File: src/rtl/button_event_arbiter.sv
// Turns debounced button levels into discrete move events: edge detect, per-button pending
// latch, round-robin arbitration, small event FIFO and optional auto-repeat of a lone held button.
module button_event_arbiter #(
  parameter int FIFO_DEPTH  = 4,
  parameter int HOLD_CYCLES = 25000000,
  parameter int REPEAT_EN   = 1
) (
  input  logic       clk,
  input  logic       reset,
  input  logic [3:0] btn_level,
  input  logic       evt_ready,
  output logic       evt_valid,
  output logic [1:0] evt_code,
  output logic [7:0] drop_cnt,
  output logic       busy
);

  localparam int AW = $clog2(FIFO_DEPTH);

  logic [3:0]    r_prev_lvl;
  logic [3:0]    r_pending;
  logic [1:0]    r_rr_ptr;
  logic [AW-1:0] r_rd_ptr;
  logic [AW-1:0] r_wr_ptr;
  logic [AW:0]   r_count;
  logic [31:0]   r_rpt_cnt;
  logic [7:0]    r_drop_cnt;
  logic [1:0]    r_evt_code;
  logic [1:0]    r_mem [FIFO_DEPTH];

  logic [3:0]    w_rise;
  logic          w_onehot;
  logic          w_hold;
  logic          w_rpt_tick;
  logic [3:0]    w_set;
  logic [3:0]    w_grant_vec;
  logic [3:0]    w_drop_vec;
  logic [3:0]    w_pending_next;
  logic          w_grant_vld;
  logic [1:0]    w_grant_idx;
  logic          w_pop;
  logic          w_push_ok;
  logic          w_push;
  logic [AW-1:0] w_rd_next;
  logic [AW:0]   w_count_next;
  logic [8:0]    w_drop_sum;

  assign w_rise   = btn_level & ~r_prev_lvl;
  assign w_onehot = (btn_level != 4'd0) && ((btn_level & (btn_level - 4'd1)) == 4'd0);
  assign w_hold   = (REPEAT_EN != 0) && w_onehot && (btn_level == r_prev_lvl);
  assign w_rpt_tick = w_hold && (r_rpt_cnt == 32'(HOLD_CYCLES - 1));
  assign w_set    = w_rise | (w_rpt_tick ? btn_level : 4'd0);

  // First pending bit at or after rr_ptr, scanning downward so the smallest offset wins.
  always_comb begin
    logic [1:0] w_idx;
    w_grant_vld = 1'b0;
    w_grant_idx = 2'd0;
    for (int k = 3; k >= 0; k--) begin
      w_idx = r_rr_ptr + 2'(k);
      if (r_pending[w_idx]) begin
        w_grant_vld = 1'b1;
        w_grant_idx = w_idx;
      end
    end
  end

  assign evt_valid = (r_count != '0);
  assign w_pop     = evt_valid && evt_ready;
  assign w_push_ok = (r_count < (AW+1)'(FIFO_DEPTH)) || w_pop;
  assign w_push    = w_grant_vld && w_push_ok;

  genvar gi;
  generate
    for (gi = 0; gi < 4; gi++) begin : g_bit
      assign w_grant_vec[gi]    = w_push && (w_grant_idx == 2'(gi));
      assign w_drop_vec[gi]     = w_set[gi] && r_pending[gi] && !w_grant_vec[gi];
      assign w_pending_next[gi] = (r_pending[gi] && !w_grant_vec[gi]) || w_set[gi];
    end
  endgenerate

  assign w_drop_sum = 9'(r_drop_cnt) + 9'(w_drop_vec[0]) + 9'(w_drop_vec[1])
                    + 9'(w_drop_vec[2]) + 9'(w_drop_vec[3]);

  assign w_rd_next    = w_pop ? r_rd_ptr + AW'(1) : r_rd_ptr;
  assign w_count_next = r_count + (AW+1)'(w_push) - (AW+1)'(w_pop);

  always_ff @(posedge clk) begin
    if (reset) begin
      r_prev_lvl <= 4'd0;
      r_pending  <= 4'd0;
      r_rr_ptr   <= 2'd0;
      r_rd_ptr   <= '0;
      r_wr_ptr   <= '0;
      r_count    <= '0;
      r_rpt_cnt  <= 32'd0;
      r_drop_cnt <= 8'd0;
      r_evt_code <= 2'd0;
    end else begin
      r_prev_lvl <= btn_level;
      r_pending  <= w_pending_next;
      r_drop_cnt <= (w_drop_sum > 9'd255) ? 8'd255 : w_drop_sum[7:0];
      if (w_hold && !w_rpt_tick) begin
        r_rpt_cnt <= r_rpt_cnt + 32'd1;
      end else begin
        r_rpt_cnt <= 32'd0;
      end
      if (w_push) begin
        r_rr_ptr <= w_grant_idx + 2'd1;
        r_wr_ptr <= r_wr_ptr + AW'(1);
      end
      r_rd_ptr <= w_rd_next;
      r_count  <= w_count_next;
      // Head register: a slot being written this cycle is not yet in the array.
      if (w_count_next != '0) begin
        if (w_push && (w_rd_next == r_wr_ptr)) begin
          r_evt_code <= w_grant_idx;
        end else begin
          r_evt_code <= r_mem[w_rd_next];
        end
      end
    end
  end

  always_ff @(posedge clk) begin
    if (w_push) begin
      r_mem[r_wr_ptr] <= w_grant_idx;
    end
  end

  assign evt_code = r_evt_code;
  assign drop_cnt = r_drop_cnt;
  assign busy     = (r_pending != 4'd0) || (r_count != '0);

endmodule

File: config.mk
export PLATFORM = asap7
export DESIGN_NAME = button_event_arbiter
export DESIGN_NICKNAME = d
export VERILOG_FILES = /design/src/rtl/button_event_arbiter.sv
export SDC_FILE = /design/constraint.sdc
export NUM_CORES = 1
export LEC_CHECK = 0
export BUFFER_PORTS_ARGS = -buffer_cell BUFx4_ASAP7_75t_R
export CAP_MARGIN = 0
export CORE_MARGIN = 2
export CORE_UTILIZATION = 42
export CORNER = TC
export CTS_CLUSTER_DIAMETER = 30
export DETAILED_ROUTE_END_ITERATION = 16
export GPL_ROUTABILITY_DRIVEN = 1
export PLACE_DENSITY_LB_ADDON = 0.08
export SETUP_SLACK_MARGIN = 10.0
export SLEW_MARGIN = 20
export SYNTH_ARGS = -nofsm -noshare
export SYNTH_HDL_FRONTEND = slang
export SYNTH_SLANG_ARGS = --single-unit
File: constraint.sdc
# times in ps, capacitances in fF
create_clock -name clk -period 660 [get_ports clk]
set_clock_uncertainty 5 [all_clocks]
set_input_delay 66 -clock clk [delete_from_list [all_inputs] [get_ports clk]]
set_output_delay 66 -clock clk [all_outputs]
set_load 5 [all_outputs]
# Word level (Yosys, flattened, before mapping)
# Memories as Yosys holds them, arrays and structs flattened. A register that Yosys moved wholly into a read port is not among the register bits.
# Cells that the tools add are included.
# word_totals
regBits	57
ram_bits	8
elab_cells	100
n_memories	1
# mem_list
memory	words	width	rd	rd_ports_with_merged_regs	write_ports	line_no	text
r_mem	4	2	1	1	1	29	logic [1:0] r_mem [FIFO_DEPTH];
# op_classes
n_addsub	14
order_cmp	6
n_eq_ne	5
n_mux	21
n_bitwise	5
reduce_logical	40
# ops
cell	n
32-bit by 1-bit adder with 32-bit output (second input constant)	1
32-bit by 25-bit equality test with 1-bit output (second input constant)	1
9-bit by 1-bit adder with 9-bit output	3
1-bit logical AND	22
2-bit by 3-bit less-than comparator with 1-bit output (second input constant)	4
1-bit two-way mux	10
2-bit two-way mux	5
8-bit by 1-bit adder with 9-bit output	1
9-bit by 8-bit > comparator with 1-bit output (second input constant)	1
2-bit by 1-bit adder with 2-bit output (second input constant)	4
4-bit AND	2
1-bit binary-select mux with 2-bit select	4
8-bit two-way mux	1
4-bit nonzero test	2
1-bit logical OR	6
3-bit nonzero test	2
1-bit logical NOT	5
2-bit adder (second input constant)	2
2-bit equality test (second input constant)	2
4-bit equality test	1
4-bit logical NOT	1
4-bit two-way mux	1
4-bit NOT	1
4-bit OR	1
8 further kinds	8

# Depth between registers and ports, before layout
# Gate-level depths: netlist of run 1.
# depth
depth_word	17
ltp_mapped	16
mapped_depth_nobuf	16

# Worst setup path before layout of run 1
# Ideal clock, no wire load.
# synth_timing
path_kind	reg-to-reg
start	register r_rpt_cnt[0]
end	register r_drop_cnt[6], in the netlist drop_cnt[6]
arrival_ps	505.7
required_ps	637.0
slack_ps	131.3
stages_incl_launch_ff	16
n_path_buf	0
path_cell_list	DFFHQNx1 OR5x1 OR2x2 OR4x1 NOR2x1 OAI21x1 OR2x2 FAx1 INVx1 FAx1 INVx1 FAx1 INVx1 OR5x1 XNOR2x2 OA21x2
# synth_via
elab_chain_cells	12
word_cells_on_any_way	18
cone_classes	add/sub (4); order compare (1); eq/ne (1); mux (2); bitwise (1); reduce/logical (9)
# synth_rtl
item	line_no	text
from (decl)	26	logic [31:0] r_rpt_cnt;
from (signal assigned)	104	r_rpt_cnt <= r_rpt_cnt + 32'd1;
32-bit by 25-bit equality test with 1-bit output *	51	assign w_rpt_tick = w_hold && (r_rpt_cnt == 32'(HOLD_CYCLES - 1));
1-bit logical AND *	51	
4-bit two-way mux *	52	assign w_set = w_rise | (w_rpt_tick ? btn_level : 4'd0);
4-bit OR *	52	
1-bit logical AND (2 in a row)	77	assign w_drop_vec[gi] = w_set[gi] && r_pending[gi] && !w_grant_vec[gi];
8-bit by 1-bit adder with 9-bit output	82	assign w_drop_sum = 9'(r_drop_cnt) + 9'(w_drop_vec[0]) + 9'(w_drop_vec[1])
9-bit by 1-bit adder with 9-bit output	82	
9-bit by 1-bit adder with 9-bit output	83	+ 9'(w_drop_vec[2]) + 9'(w_drop_vec[3]);
9-bit by 1-bit adder with 9-bit output *	83	
9-bit by 8-bit > comparator with 1-bit output	102	r_drop_cnt <= (w_drop_sum > 9'd255) ? 8'd255 : w_drop_sum[7:0];
8-bit two-way mux *	102	
to (signal assigned)	102	
to (decl)	27	logic [7:0] r_drop_cnt;
# Mark *: on every way between the ends. The rest lies on a longest branch, timed or not.
# A chain may end at the register's enable or synchronous reset.

# Worst setup path in the final report of run 1
# Same ends and word-level chain as after synthesis.

==> results of run 1 <==
[flip-flops by register name, indices dropped and copies added, names as in the netlist]
| register | count |
|---|---|
| drop_cnt | 8 |
| r_pending | 4 |
| r_mem | 8 |
| r_rd_ptr | 2 |
| evt_code | 2 |
| r_wr_ptr | 2 |
| r_prev_lvl | 4 |
| r_rr_ptr | 2 |
| r_count | 3 |
| r_rpt_cnt | 32 |
[cells in the mapped netlist (all sizes together)]
master  count
AND2       17
AND3       36
AND4        7
AO21       26
AO22        1
AO31        1
AOI21       7
AOI211      1
AOI22       1
AOI221      1
BUF        14
DFFHQN     67
FA          4
INV        34
MAJ         2
NAND2      31
NAND3       3
NOR2       22
OA21       10
OA211       3
OA33        4
OAI21      13
OAI22       1
OR2        18
OR3        25
OR4        13
OR5         3
XNOR2       6
XOR2        8
[area by class of cell]
class                      instances  share of cell area
sequential                        67               0.363
tap                               78              0.0423
multi-input combinational        264               0.500
inverter                          34              0.0276
clock buffer                      16              0.0331
timing repair buffer              18              0.0341
[worst max-delay path: stages, from the launching register on]
cell	delay, ps
DFFHQNx1	69
OR5x1	62
OR2x2	37
OR4x1	39
NOR2x1	26
OAI21x1	19
OR2x2	29
FAx1	35
INVx1	20
FAx1	34
INVx1	20
FAx1	32
INVx1	13
OR5x1	49
XNOR2x2	30
OA21x2	20
[worst max path at each step]
stage,cells after the start,to,startpoint,slack [ps]
3_5_place_dp,15,drop_cnt[6]$_SDFF_PP0_,r_rpt_cnt[0]$_SDFF_PP0_,107
5_1_grt,15,drop_cnt[6]$_SDFF_PP0_,r_rpt_cnt[0]$_SDFF_PP0_,86
3_3_place_gp,15,drop_cnt[6]$_SDFF_PP0_,r_rpt_cnt[0]$_SDFF_PP0_,113
4_1_cts,15,drop_cnt[6]$_SDFF_PP0_,r_rpt_cnt[0]$_SDFF_PP0_,108
2_1_floorplan,15,drop_cnt[6]$_SDFF_PP0_,r_rpt_cnt[0]$_SDFF_PP0_,131
6_report,15,drop_cnt[6]$_SDFF_PP0_,r_rpt_cnt[0]$_SDFF_PP0_,107
[power by group]
group          switching (uW)  total (uW)  internal, uW
Combinational            65.4         124          59.1
Clock                    41.3        88.3          47.0
Sequential               17.1         164           147
[kinds of logic after synthesis]
logic type,Yosys count,share of synthesized area
adder cells (fa/ha/maj),6,0.0220
flip-flops,67,0.399
AND/OR/NAND/NOR,175,0.326
AO/OA/AOI/OAI,69,0.155
XOR/XNOR,14,0.0459
buffers and inverters,48,0.0515
[placed cells by master (no fill, tap or decap), types with 2 or more instances in the layout]
master / Yosys / layout
AOI21x1: 7 / 7
AO21x1: 26 / 26
BUFx10: 0 / 2
AND2x2: 16 / 16
NAND2x1: 31 / 31
BUFx2: 13 / 3
OAI21x1: 13 / 13
NAND3x1: 3 / 3
BUFx4f: 0 / 2
BUFx4: 0 / 27
OR4x1: 13 / 13
DFFHQNx1: 67 / 67
AND3x1: 36 / 36
XOR2x2: 8 / 8
FAx1: 4 / 4
NOR2x1: 22 / 22
OA211x2: 3 / 3
OA21x2: 10 / 10
INVx1: 34 / 34
OR5x1: 3 / 3
AND4x1: 7 / 7
MAJx2: 2 / 2
OR3x1: 25 / 25
OR2x2: 18 / 18
OA33x2: 4 / 4
XNOR2x2: 6 / 6
[per-stage QoR]
stage	cell area (um2)	setup slack, ps	hold slack (ps)
detailed placement	52.0	107	52.0
global placement	52.0	113	52.1
floorplan	48.9	131	49.6
global route	53.8	85.7	24.1
finish	53.8	107	27.1
CTS	53.8	108	25.5
[per-layer routing]
metal	track usage	vias up
M7	0	-
M6	0	0
M5	0.0189	0
M4	0.0197	19
M3	0.0803	120
M2	0.116	1748
M1	-	1320
==> summary.md, run 1 <==
| Metric | Value |
|---|---|
| Status | `finished, final reports clean` |
| M3 wire length | `358 um` |
| Critical path endpoint category | `register` |
| Worst rel slew slack | `0.312` |
| First-pass GRT wire length | `1350 um` |
| Final WL | `817 um` |
| DR vias | `3207` |
| Worst setup SP type | `register` |
| Synthesis-to-layout area growth | `9.92%` |
| Cts bufs inserted | `9` |
| Design Power | `377 uW` |
| Sink Count | `67` |
| Max H-tree Level | `3` |
| Wire length on M4 | `63 um` |
| Register area share after synthesis | `0.399` |
| Final nets | `405` |
| Wl on M2 | `376 um` |
| FF+latch count, synth | `67` |
| VDD IR max | `0.00248 V` |
| Reg area | `19.5 um2` |
| Pwr per Cell Area | `7000 nW/um2` |
| Starting Density | `0.435` |
| Hold_sp | `reset` |
| Share of the synthesized area in the top cell type | `0.399` |
| Die width | `14.8 um` |
| Yosys Warn Count | `1` |
| Starting DRC count in detailed routing | `48` |
| Setup Fix Bufs, Post-CTS | `0` |
| Share of cells above drive strength 1 | `0.258` |
| Std-Cell Rows | `39` |
| Multi-input logic area | `26.9 um2` |
| WP data required | `705 ps` |
| Hold Path End | `drop_cnt[7]$_SDFF_PP0_` |
| Number of cells after detailed placement | `461` |
| DR WL/cell | `1.71 um` |
| Gr usage total | `0.0475` |
| Placer Congestion | `0.535` |
| Total gr overflow | `0` |
| RSZ-0062 raised after global routing | `no` |
| Worst-Margin Slew | `220 ps` |
| CTS resizes | `0` |
| Core box area | `113 um2` |
| Max cap viols | `0` |
| Hold Crit Class | `in2reg` |
| Antenna cells | `0` |
| Synth top area cells | `DFFHQNx1 (40%), AND3x1 (6.4%), NAND2x1 (5.5%)` |
| R2R depth | `15` |
| Root Buffer | `BUFx4` |
| Period utilisation layout | `0.838` |
| Vias in the first global route | `2928` |
| CTS tree | `built` |
| Setup TNS | `0 ps` |
| # fillers | `584` |
| P_leak | `0.0469 uW` |
| Drt pass-1 iters | `4` |
| Mapped Area | `48.9 um2` |
| Crit Path Max Fanout | `5` |
| Worst skew pair latency | `62 ps` |
| Post-Syn Nets | `390` |
| Vias per cell | `6.72` |
| DRC Markers | `0` |
| Largest net degree at the start of global routing | `33` |
| Average cell area after synthesis | `0.129 um2` |
| Yosys top cell by area | `DFFHQNx1` |
| R2R Setup Slk | `107 ps` |
| Post-synthesis cell type count | `31` |
| Clk buf depth | `2` |
| WS Path Type | `reg2reg` |
| Fin. Hold Viols | `0` |
| Highest Signal Layer | `M5` |
| Fmax | `1810 MHz` |
| Post-layout util | `0.478` |
| Hold_buf cts | `0` |
| Slew Viols, Final | `0` |
| Die area | `219 um2` |
| # setup viols final | `0` |
| Die height | `14.8 um` |
| Minimum clock period | `553 ps` |
| Worst r2r dst | `drop_cnt[6]$_SDFF_PP0_` |
| Gate Count Post-Synth | `379` |
| Clk pin slew, worst setup/hold paths | `22 ps` |
| Worst Hold Depth | `2` |
| RR Startpoint | `r_rpt_cnt[0]$_SDFF_PP0_` |
| Top Ports | `19` |
| Routed Antenna Nets | `0` |
| Final std cells w/o fill | `477` |
| IO Port Bufs | `18` |
| DP HPWL | `584 um` |
| Arrival time worst endpoint | `598 ps` |
No activity file was read; power rests on OpenSTA's default activity.
==> run 2: changes to the inputs <==
--- a/config.mk
+++ b/config.mk
@@ -5,6 +5,7 @@
 export SDC_FILE = /design/constraint.sdc
 export NUM_CORES = 1
 export LEC_CHECK = 0
+export ABC_AREA = 1
 export BUFFER_PORTS_ARGS = -buffer_cell BUFx4_ASAP7_75t_R
 export CAP_MARGIN = 0
 export CORE_MARGIN = 2
==> constraint.sdc (replaced) <==
# times in ps, capacitances in fF
create_clock -name clk -period 521 [get_ports clk]
set_clock_uncertainty 5 [all_clocks]
set_input_delay 52.1 -clock clk [delete_from_list [all_inputs] [get_ports clk]]
set_output_delay 52.1 -clock clk [all_outputs]
set_load 5 [all_outputs]
==> run 2 against run 1 <==
  * Clock power is 49% higher
  * Global-route usage is 0.26 points higher
  * Maximum frequency is 7.0% higher
  * Routed wire length is 19% higher
  * First-iteration DRC count is 110% higher
  * Die area is 14% higher
  * Register-to-register slack worse by 100 ps
  * Area after synthesis is 19% higher
  * Combinational power grew to 2.7 times the previous value
  * Setup slack worse by 100 ps
  * Sequential share of layout area is 7.3 points lower
  * Critical path depth is 4 higher
  * Critical endpoint unchanged
  * Largest cell class unchanged
  * Largest power group is now combinational cells
==> summary.md, run 2 <==
| Metric | Value |
|---|---|
| Pwr per Cell Area | `9980 nW/um2` |
| Post-synthesis cell type count | `33` |
| Die height | `15.8 um` |
| Max cap viols | `0` |
| Top Ports | `19` |
| Top cells by count, synth | `INVx1 (86), DFFHQNx1 (67), NOR2x1 (58), NAND2x1 (57), AOI21x1 (38)` |
| FF+latch count, synth | `67` |
| Average cell area after synthesis | `0.119 um2` |
| Period utilisation layout | `0.992` |
| Vias per cell | `6.06` |
| Largest register FFs | `32` |
| Final nets | `552` |
| Total gr overflow | `0` |
| Share of cells above drive strength 1 | `0.247` |
| Ys flop type | `DFFHQNx1` |
| Most common cell in the netlist | `INVx1` |
| Status | `finished, final reports clean` |
| Largest delay share family, worst path | `simple AND/OR/NAND/NOR gates` |
| Largest net degree at the start of global routing | `20` |
| DR WL/cell | `1.54 um` |
| Die area | `249 um2` |
| Hold Crit Class | `in2reg` |
| DR vias | `3820` |
| CTS tree | `built` |
| Worst skew pair latency | `63 ps` |
| Hold_buf cts | `0` |
| Crit Path Max Fanout | `5` |
| P_leak | `0.0589 uW` |
| First-pass GRT wire length | `1630 um` |
| Minimum clock period | `517 ps` |
| Synthesis-to-layout area growth | `15.8%` |
| Share of the synthesized area in the top cell type | `0.336` |
| Antenna cells | `0` |
| Synth top area cells | `DFFHQNx1 (34%), NOR2x1 (8.7%), NAND2x1 (8.6%)` |
| Slew Viols, Final | `0` |
| Fmax | `1930 MHz` |
| Placer Congestion | `0.549` |
| Sink Count | `67` |
| Synth async-reset ratio | `0` |
| Top reg by flops | `r_rpt_cnt` |
| Worst rel slew slack | `0.599` |
| # setup viols final | `0` |
| Worst-Margin Slew | `128 ps` |
| Drt pass-1 iters | `4` |
| Number of cells after detailed placement | `598` |
| Design Power | `672 uW` |
| WS Path Type | `reg2reg` |
| Yosys Warn Count | `1` |
| Most frequent cells in the layout | `INVx1 (85), DFFHQNx1 (67), NOR2x1 (56)` |
| Core box area | `132 um2` |
| Fin. Hold Viols | `0` |
| Std-Cell Rows | `42` |
| Arrival time worst endpoint | `562 ps` |
| Critical path's largest stage delay | `59 ps` |
| Post-layout util | `0.509` |
| Worst setup SP type | `register` |
| Wire length on M4 | `36 um` |
| Final WL | `972 um` |
| Routed Antenna Nets | `0` |
| Final std cells w/o fill | `630` |
| Gate Count Post-Synth | `488` |
| Wl on M2 | `400 um` |
| Starting Density | `0.439` |
| DRC Markers | `0` |
| Mapped Area | `58.1 um2` |
| M3 wire length | `516 um` |
| Max H-tree Level | `3` |
| Die width | `15.8 um` |
| Most common cell after layout, fill and taps aside | `INVx1` |
| Clk pin slew, worst setup/hold paths | `22 ps` |
| IO Port Bufs | `18` |
| Critical-path cell list | `BUFx6f, INVx6, NAND2x2, AOI21x1, NOR2x1, OAI21x1, NAND2x1, INVx1, OAI21x1, OAI21x1, OR2x2, FAx1, INVx1, FAx1, INVx1, FAx1, AND5x1, XOR2x2, AOI21x1` |
| Min Hold Slack | `15.7 ps` |
| Post-Syn Nets | `499` |
| Root Buffer | `BUFx4` |
| DP HPWL | `759 um` |
| VDD IR max | `0.00257 V` |
| Vias in the first global route | `3624` |
| Gr usage total | `0.0501` |
| Worst path bufs/invs | `5` |
| Starting DRC count in detailed routing | `103` |
| Slowest-stage cell, CP | `DFFHQNx1` |
| Register area share after synthesis | `0.336` |
| Cts bufs inserted | `9` |
| WP data required | `566 ps` |
| Clk buf depth | `2` |
| Yosys top cell by area | `DFFHQNx1` |
| Critical path endpoint category | `register` |
| RSZ-0062 raised after global routing | `yes` |
[run 2: worst reg2reg max path, stage delays in order (launching register included)]
cell and delay [ps]:
DFFHQNx1 59, BUFx6f 27, INVx6 15, NAND2x2 13, AOI21x1 17, NOR2x1 19
OAI21x1 21, NAND2x1 15, INVx1 12, OAI21x1 14, OAI21x1 19, OR2x2 26
FAx1 47, INVx1 20, FAx1 35, INVx1 22, FAx1 30, AND5x1 45
XOR2x2 29, AOI21x1 11
[run 2: what timing repair did]
action                     4_1_cts  5_1_grt
setup endpoints to repair        4        5
pin swaps                       14        9
gates resized for setup          2        5
cloned                           1        0
setup buffers                   10        5
[run 2: power breakdown]
group	internal, uW	switching [uW]
combinational	135	195
clock	77.1	55.2
sequential	191	18.2
total	403	268
[run 2: logic make-up after synthesis]
group                    after synthesis  synth area share
adder cells (fa/ha/maj)                5            0.0163
flip-flops                            67             0.336
AO/OA/AOI/OAI                         92             0.176
AND/OR/NAND/NOR                      207             0.338
buffers and inverters                 99            0.0833
XOR/XNOR                              18            0.0497
[run 2: layer usage]
metal,part of all wire,up-vias,GRT usage
M4,0.037,28,0.0148
M5,0.019,0,0.0160
M3,0.53,79,0.105
M7,0,-,0
M1,-,1646,-
M2,0.41,2067,0.106
M6,0,0,0
[run 2: layout make-up]
cell class,count,area (um2)
Fill cell,738,65.0
Inverter,91,4.18
Clock buffer,15,2.11
Tap cell,84,2.45
Sequential cell,67,19.5
Timing Repair Buffer,50,4.68
Multi-Input combinational cell,322,34.3
Clock inverter,1,0.0729
[run 2: through the flow]
step / area [um2] / worst slack [ps] / setup TNS (ps)
2_1_floorplan: 58.4 / 0.311 / 0
3_3_place_gp: 63.4 / 3.88 / 0
3_5_place_dp: 63.4 / -1.77 / -1.77
4_1_cts: 66.7 / 3.91 / 0
5_1_grt: 67.3 / -23.4 / -61.4
6_report: 67.3 / 4.16 / 0
[run 2: path summary, 6_finish.rpt]
kind	from	endpoint	slack (ps)	depth (start not counted)
max reg2reg	r_rr_ptr[0]$_SDFFE_PP0P_	drop_cnt[6]$_SDFF_PP0_	4	19
max	r_rr_ptr[0]$_SDFFE_PP0P_	drop_cnt[6]$_SDFF_PP0_	4	19
min reg2reg	r_rpt_cnt[22]$_SDFF_PP0_	r_rpt_cnt[22]$_SDFF_PP0_	48	1
min	btn_level[0]	r_prev_lvl[0]$_SDFF_PP0_	16	2
==> run 3: changes to the inputs <==
--- a/config.mk
+++ b/config.mk
@@ -5,10 +5,9 @@
 export SDC_FILE = /design/constraint.sdc
 export NUM_CORES = 1
 export LEC_CHECK = 0
-export ABC_AREA = 1
 export BUFFER_PORTS_ARGS = -buffer_cell BUFx4_ASAP7_75t_R
 export CAP_MARGIN = 0
-export CORE_MARGIN = 2
+export CORE_MARGIN = 0.75
 export CORE_UTILIZATION = 42
 export CORNER = TC
 export CTS_CLUSTER_DIAMETER = 30
==> run 3 against run 2 <==
  * Combinational power shrank 51%
  * Core utilization up 0.25 points
  * Sequential cell count unchanged
  * Design area decreased by 14%
  * Global-route usage increased by 1.9 points
  * Sequential power is essentially flat
  * Maximum frequency up 1.9%
  * Via count decreased by 13%
  * Total power is 27% lower
  * Cell count shrank 18%
  * Critical path depth fell by 4
  * Clock-buffer cell count fell by 1
  * Critical path type unchanged
  * Critical endpoint unchanged
  * Highest routed layer unchanged
==> summary.md, run 3 (synthesis gave the netlist of run 1 again) <==
| Metric | Value |
|---|---|
| Status | `finished, final reports clean` |
| DP HPWL | `571 um` |
| Levels on crit path | `15` |
| Arrival time worst endpoint | `552 ps` |
| # fillers | `600` |
| Worst skew pair latency | `63 ps` |
| P_leak | `0.0553 uW` |
| DR WL/cell | `1.56 um` |
| Share of cells above drive strength 1 | `0.332` |
| Most common cell after layout, fill and taps aside | `DFFHQNx1` |
| IO Port Bufs | `18` |
| Die width | `12.3 um` |
| Antenna cells | `0` |
| # setup viols final | `0` |
| Pwr per Cell Area | `8530 nW/um2` |
| DR vias | `3322` |
| Largest net degree at the start of global routing | `33` |
| Core box area | `113 um2` |
| Drt pass-1 iters | `2` |
| Critical path launch point | `r_rpt_cnt[24]$_SDFF_PP0_` |
| Hold_sp | `reset` |
| Std-Cell Rows | `39` |
| Starting Density | `0.433` |
| Crit Path Max Fanout | `4` |
| Hold Crit Class | `in2reg` |
| Largest register FFs | `32` |
| Worst path bufs/invs | `3` |
| Most frequent cells in the layout | `DFFHQNx1 (67), BUFx3 (40), AND3x1 (36)` |
| Routed Antenna Nets | `0` |
| PnR worst setup slack | `13.9 ps` |
| Vias per cell | `6.41` |
| Worst rel slew slack | `0.570` |
| Final std cells w/o fill | `518` |
| Starting DRC count in detailed routing | `43` |
| RSZ-0062 raised after global routing | `yes` |
| Root Buffer | `BUFx4` |
| Placer Congestion | `0.533` |
| Sink Count | `67` |
| Slowest-stage cell, CP | `DFFHQNx1` |
| VDD IR max | `0.00452 V` |
| Synthesis-to-layout area growth | `18.2%` |
| CTS tree | `built` |
| Clk buf depth | `2` |
| Die area | `151 um2` |
| Worst Hold Depth | `2` |
| Final nets | `446` |
| Fin. Hold Viols | `0` |
| Minimum clock period | `507 ps` |
| First-pass GRT wire length | `1350 um` |
| Max cap viols | `0` |
| DRC Markers | `0` |
| Final WL | `806 um` |
| Slew Viols, Final | `0` |
| WS Path Type | `reg2reg` |
| R2R depth | `15` |
| Die height | `12.3 um` |
| Clk pin slew, worst setup/hold paths | `23 ps` |
| WP data required | `566 ps` |
| Total gr overflow | `0` |
| Min Hold Slack | `10.6 ps` |
| Gr usage total | `0.0695` |
| Top Ports | `19` |
| RR Startpoint | `r_rpt_cnt[24]$_SDFF_PP0_` |
| Largest delay share family, worst path | `simple AND/OR/NAND/NOR gates` |
| Worst slack, placed | `-8.99 ps` |
| Critical path endpoint category | `register` |
| Critical path's largest stage delay | `56 ps` |
| Worst setup SP type | `register` |
| Period utilisation layout | `0.973` |
| Worst-Margin Slew | `138 ps` |
| Post-layout util | `0.511` |
| Hold_buf cts | `0` |
| Cts bufs inserted | `9` |
| Fmax | `1970 MHz` |
| Critical-path cell list | `OR4x1, OR4x1, OR4x1, NOR2x2, OAI21x1, OR2x2, FAx1, INVx1, FAx1, INVx1, FAx1, INVx1, OR5x1, XNOR2x2, OA21x2` |
| Max H-tree Level | `3` |
| Number of cells after detailed placement | `492` |
| Vias in the first global route | `3061` |
| Design Power | `493 uW` |
| Top reg by flops | `r_rpt_cnt` |
==> run 3: layout make-up <==
class / instances / area, um2 / area share
Multi-Input combinational cell: 264 / 27.1 / 0.468
Tap cell: 78 / 2.27 / 0.0393
Inverter: 34 / 1.49 / 0.0257
Clock inverter: 2 / 0.146 / 0.00252
Timing Repair Buffer: 59 / 5.48 / 0.0947
Sequential cell: 67 / 19.5 / 0.338
Clock buffer: 14 / 1.87 / 0.0322
==> run 3: worst paths after layout <==
check | to | slack, ps
max | drop_cnt[6]$_SDFF_PP0_ | 14
min | r_wr_ptr[0]$_SDFFE_PP0P_ | 11
max reg2reg | drop_cnt[6]$_SDFF_PP0_ | 14
min reg2reg | drop_cnt[7]$_SDFF_PP0_ | 53
==> run 3: repair_timing <==
item                                    4_1_cts  5_1_grt
setup buffers                                 5        5
pin swaps                                    11       12
gates resized for setup                       1        1
endpoints found under the setup margin        7        6
==> run 3: layer usage <==
layer,wire [um],GRT usage
M7,0,0
M6,0,0
M2,381,0.170
M3,367,0.121
M5,24,0.0314
M4,32,0.0205
==> run 3: report_power, final <==
group | internal (uW) | switching, uW
Combinational | 78.4 | 82.9
Sequential | 186 | 21.7
Clock | 68.3 | 56.1
Total | 333 | 161
==> run 3: through the flow <==
stage	TNS, ps	cell area [um2]
finish	0	57.9
global route	-1.66	57.9
CTS	0	57.4
detailed placement	-14.4	54.9
global placement	-0.932	54.9
floorplan	-7.63	49.1
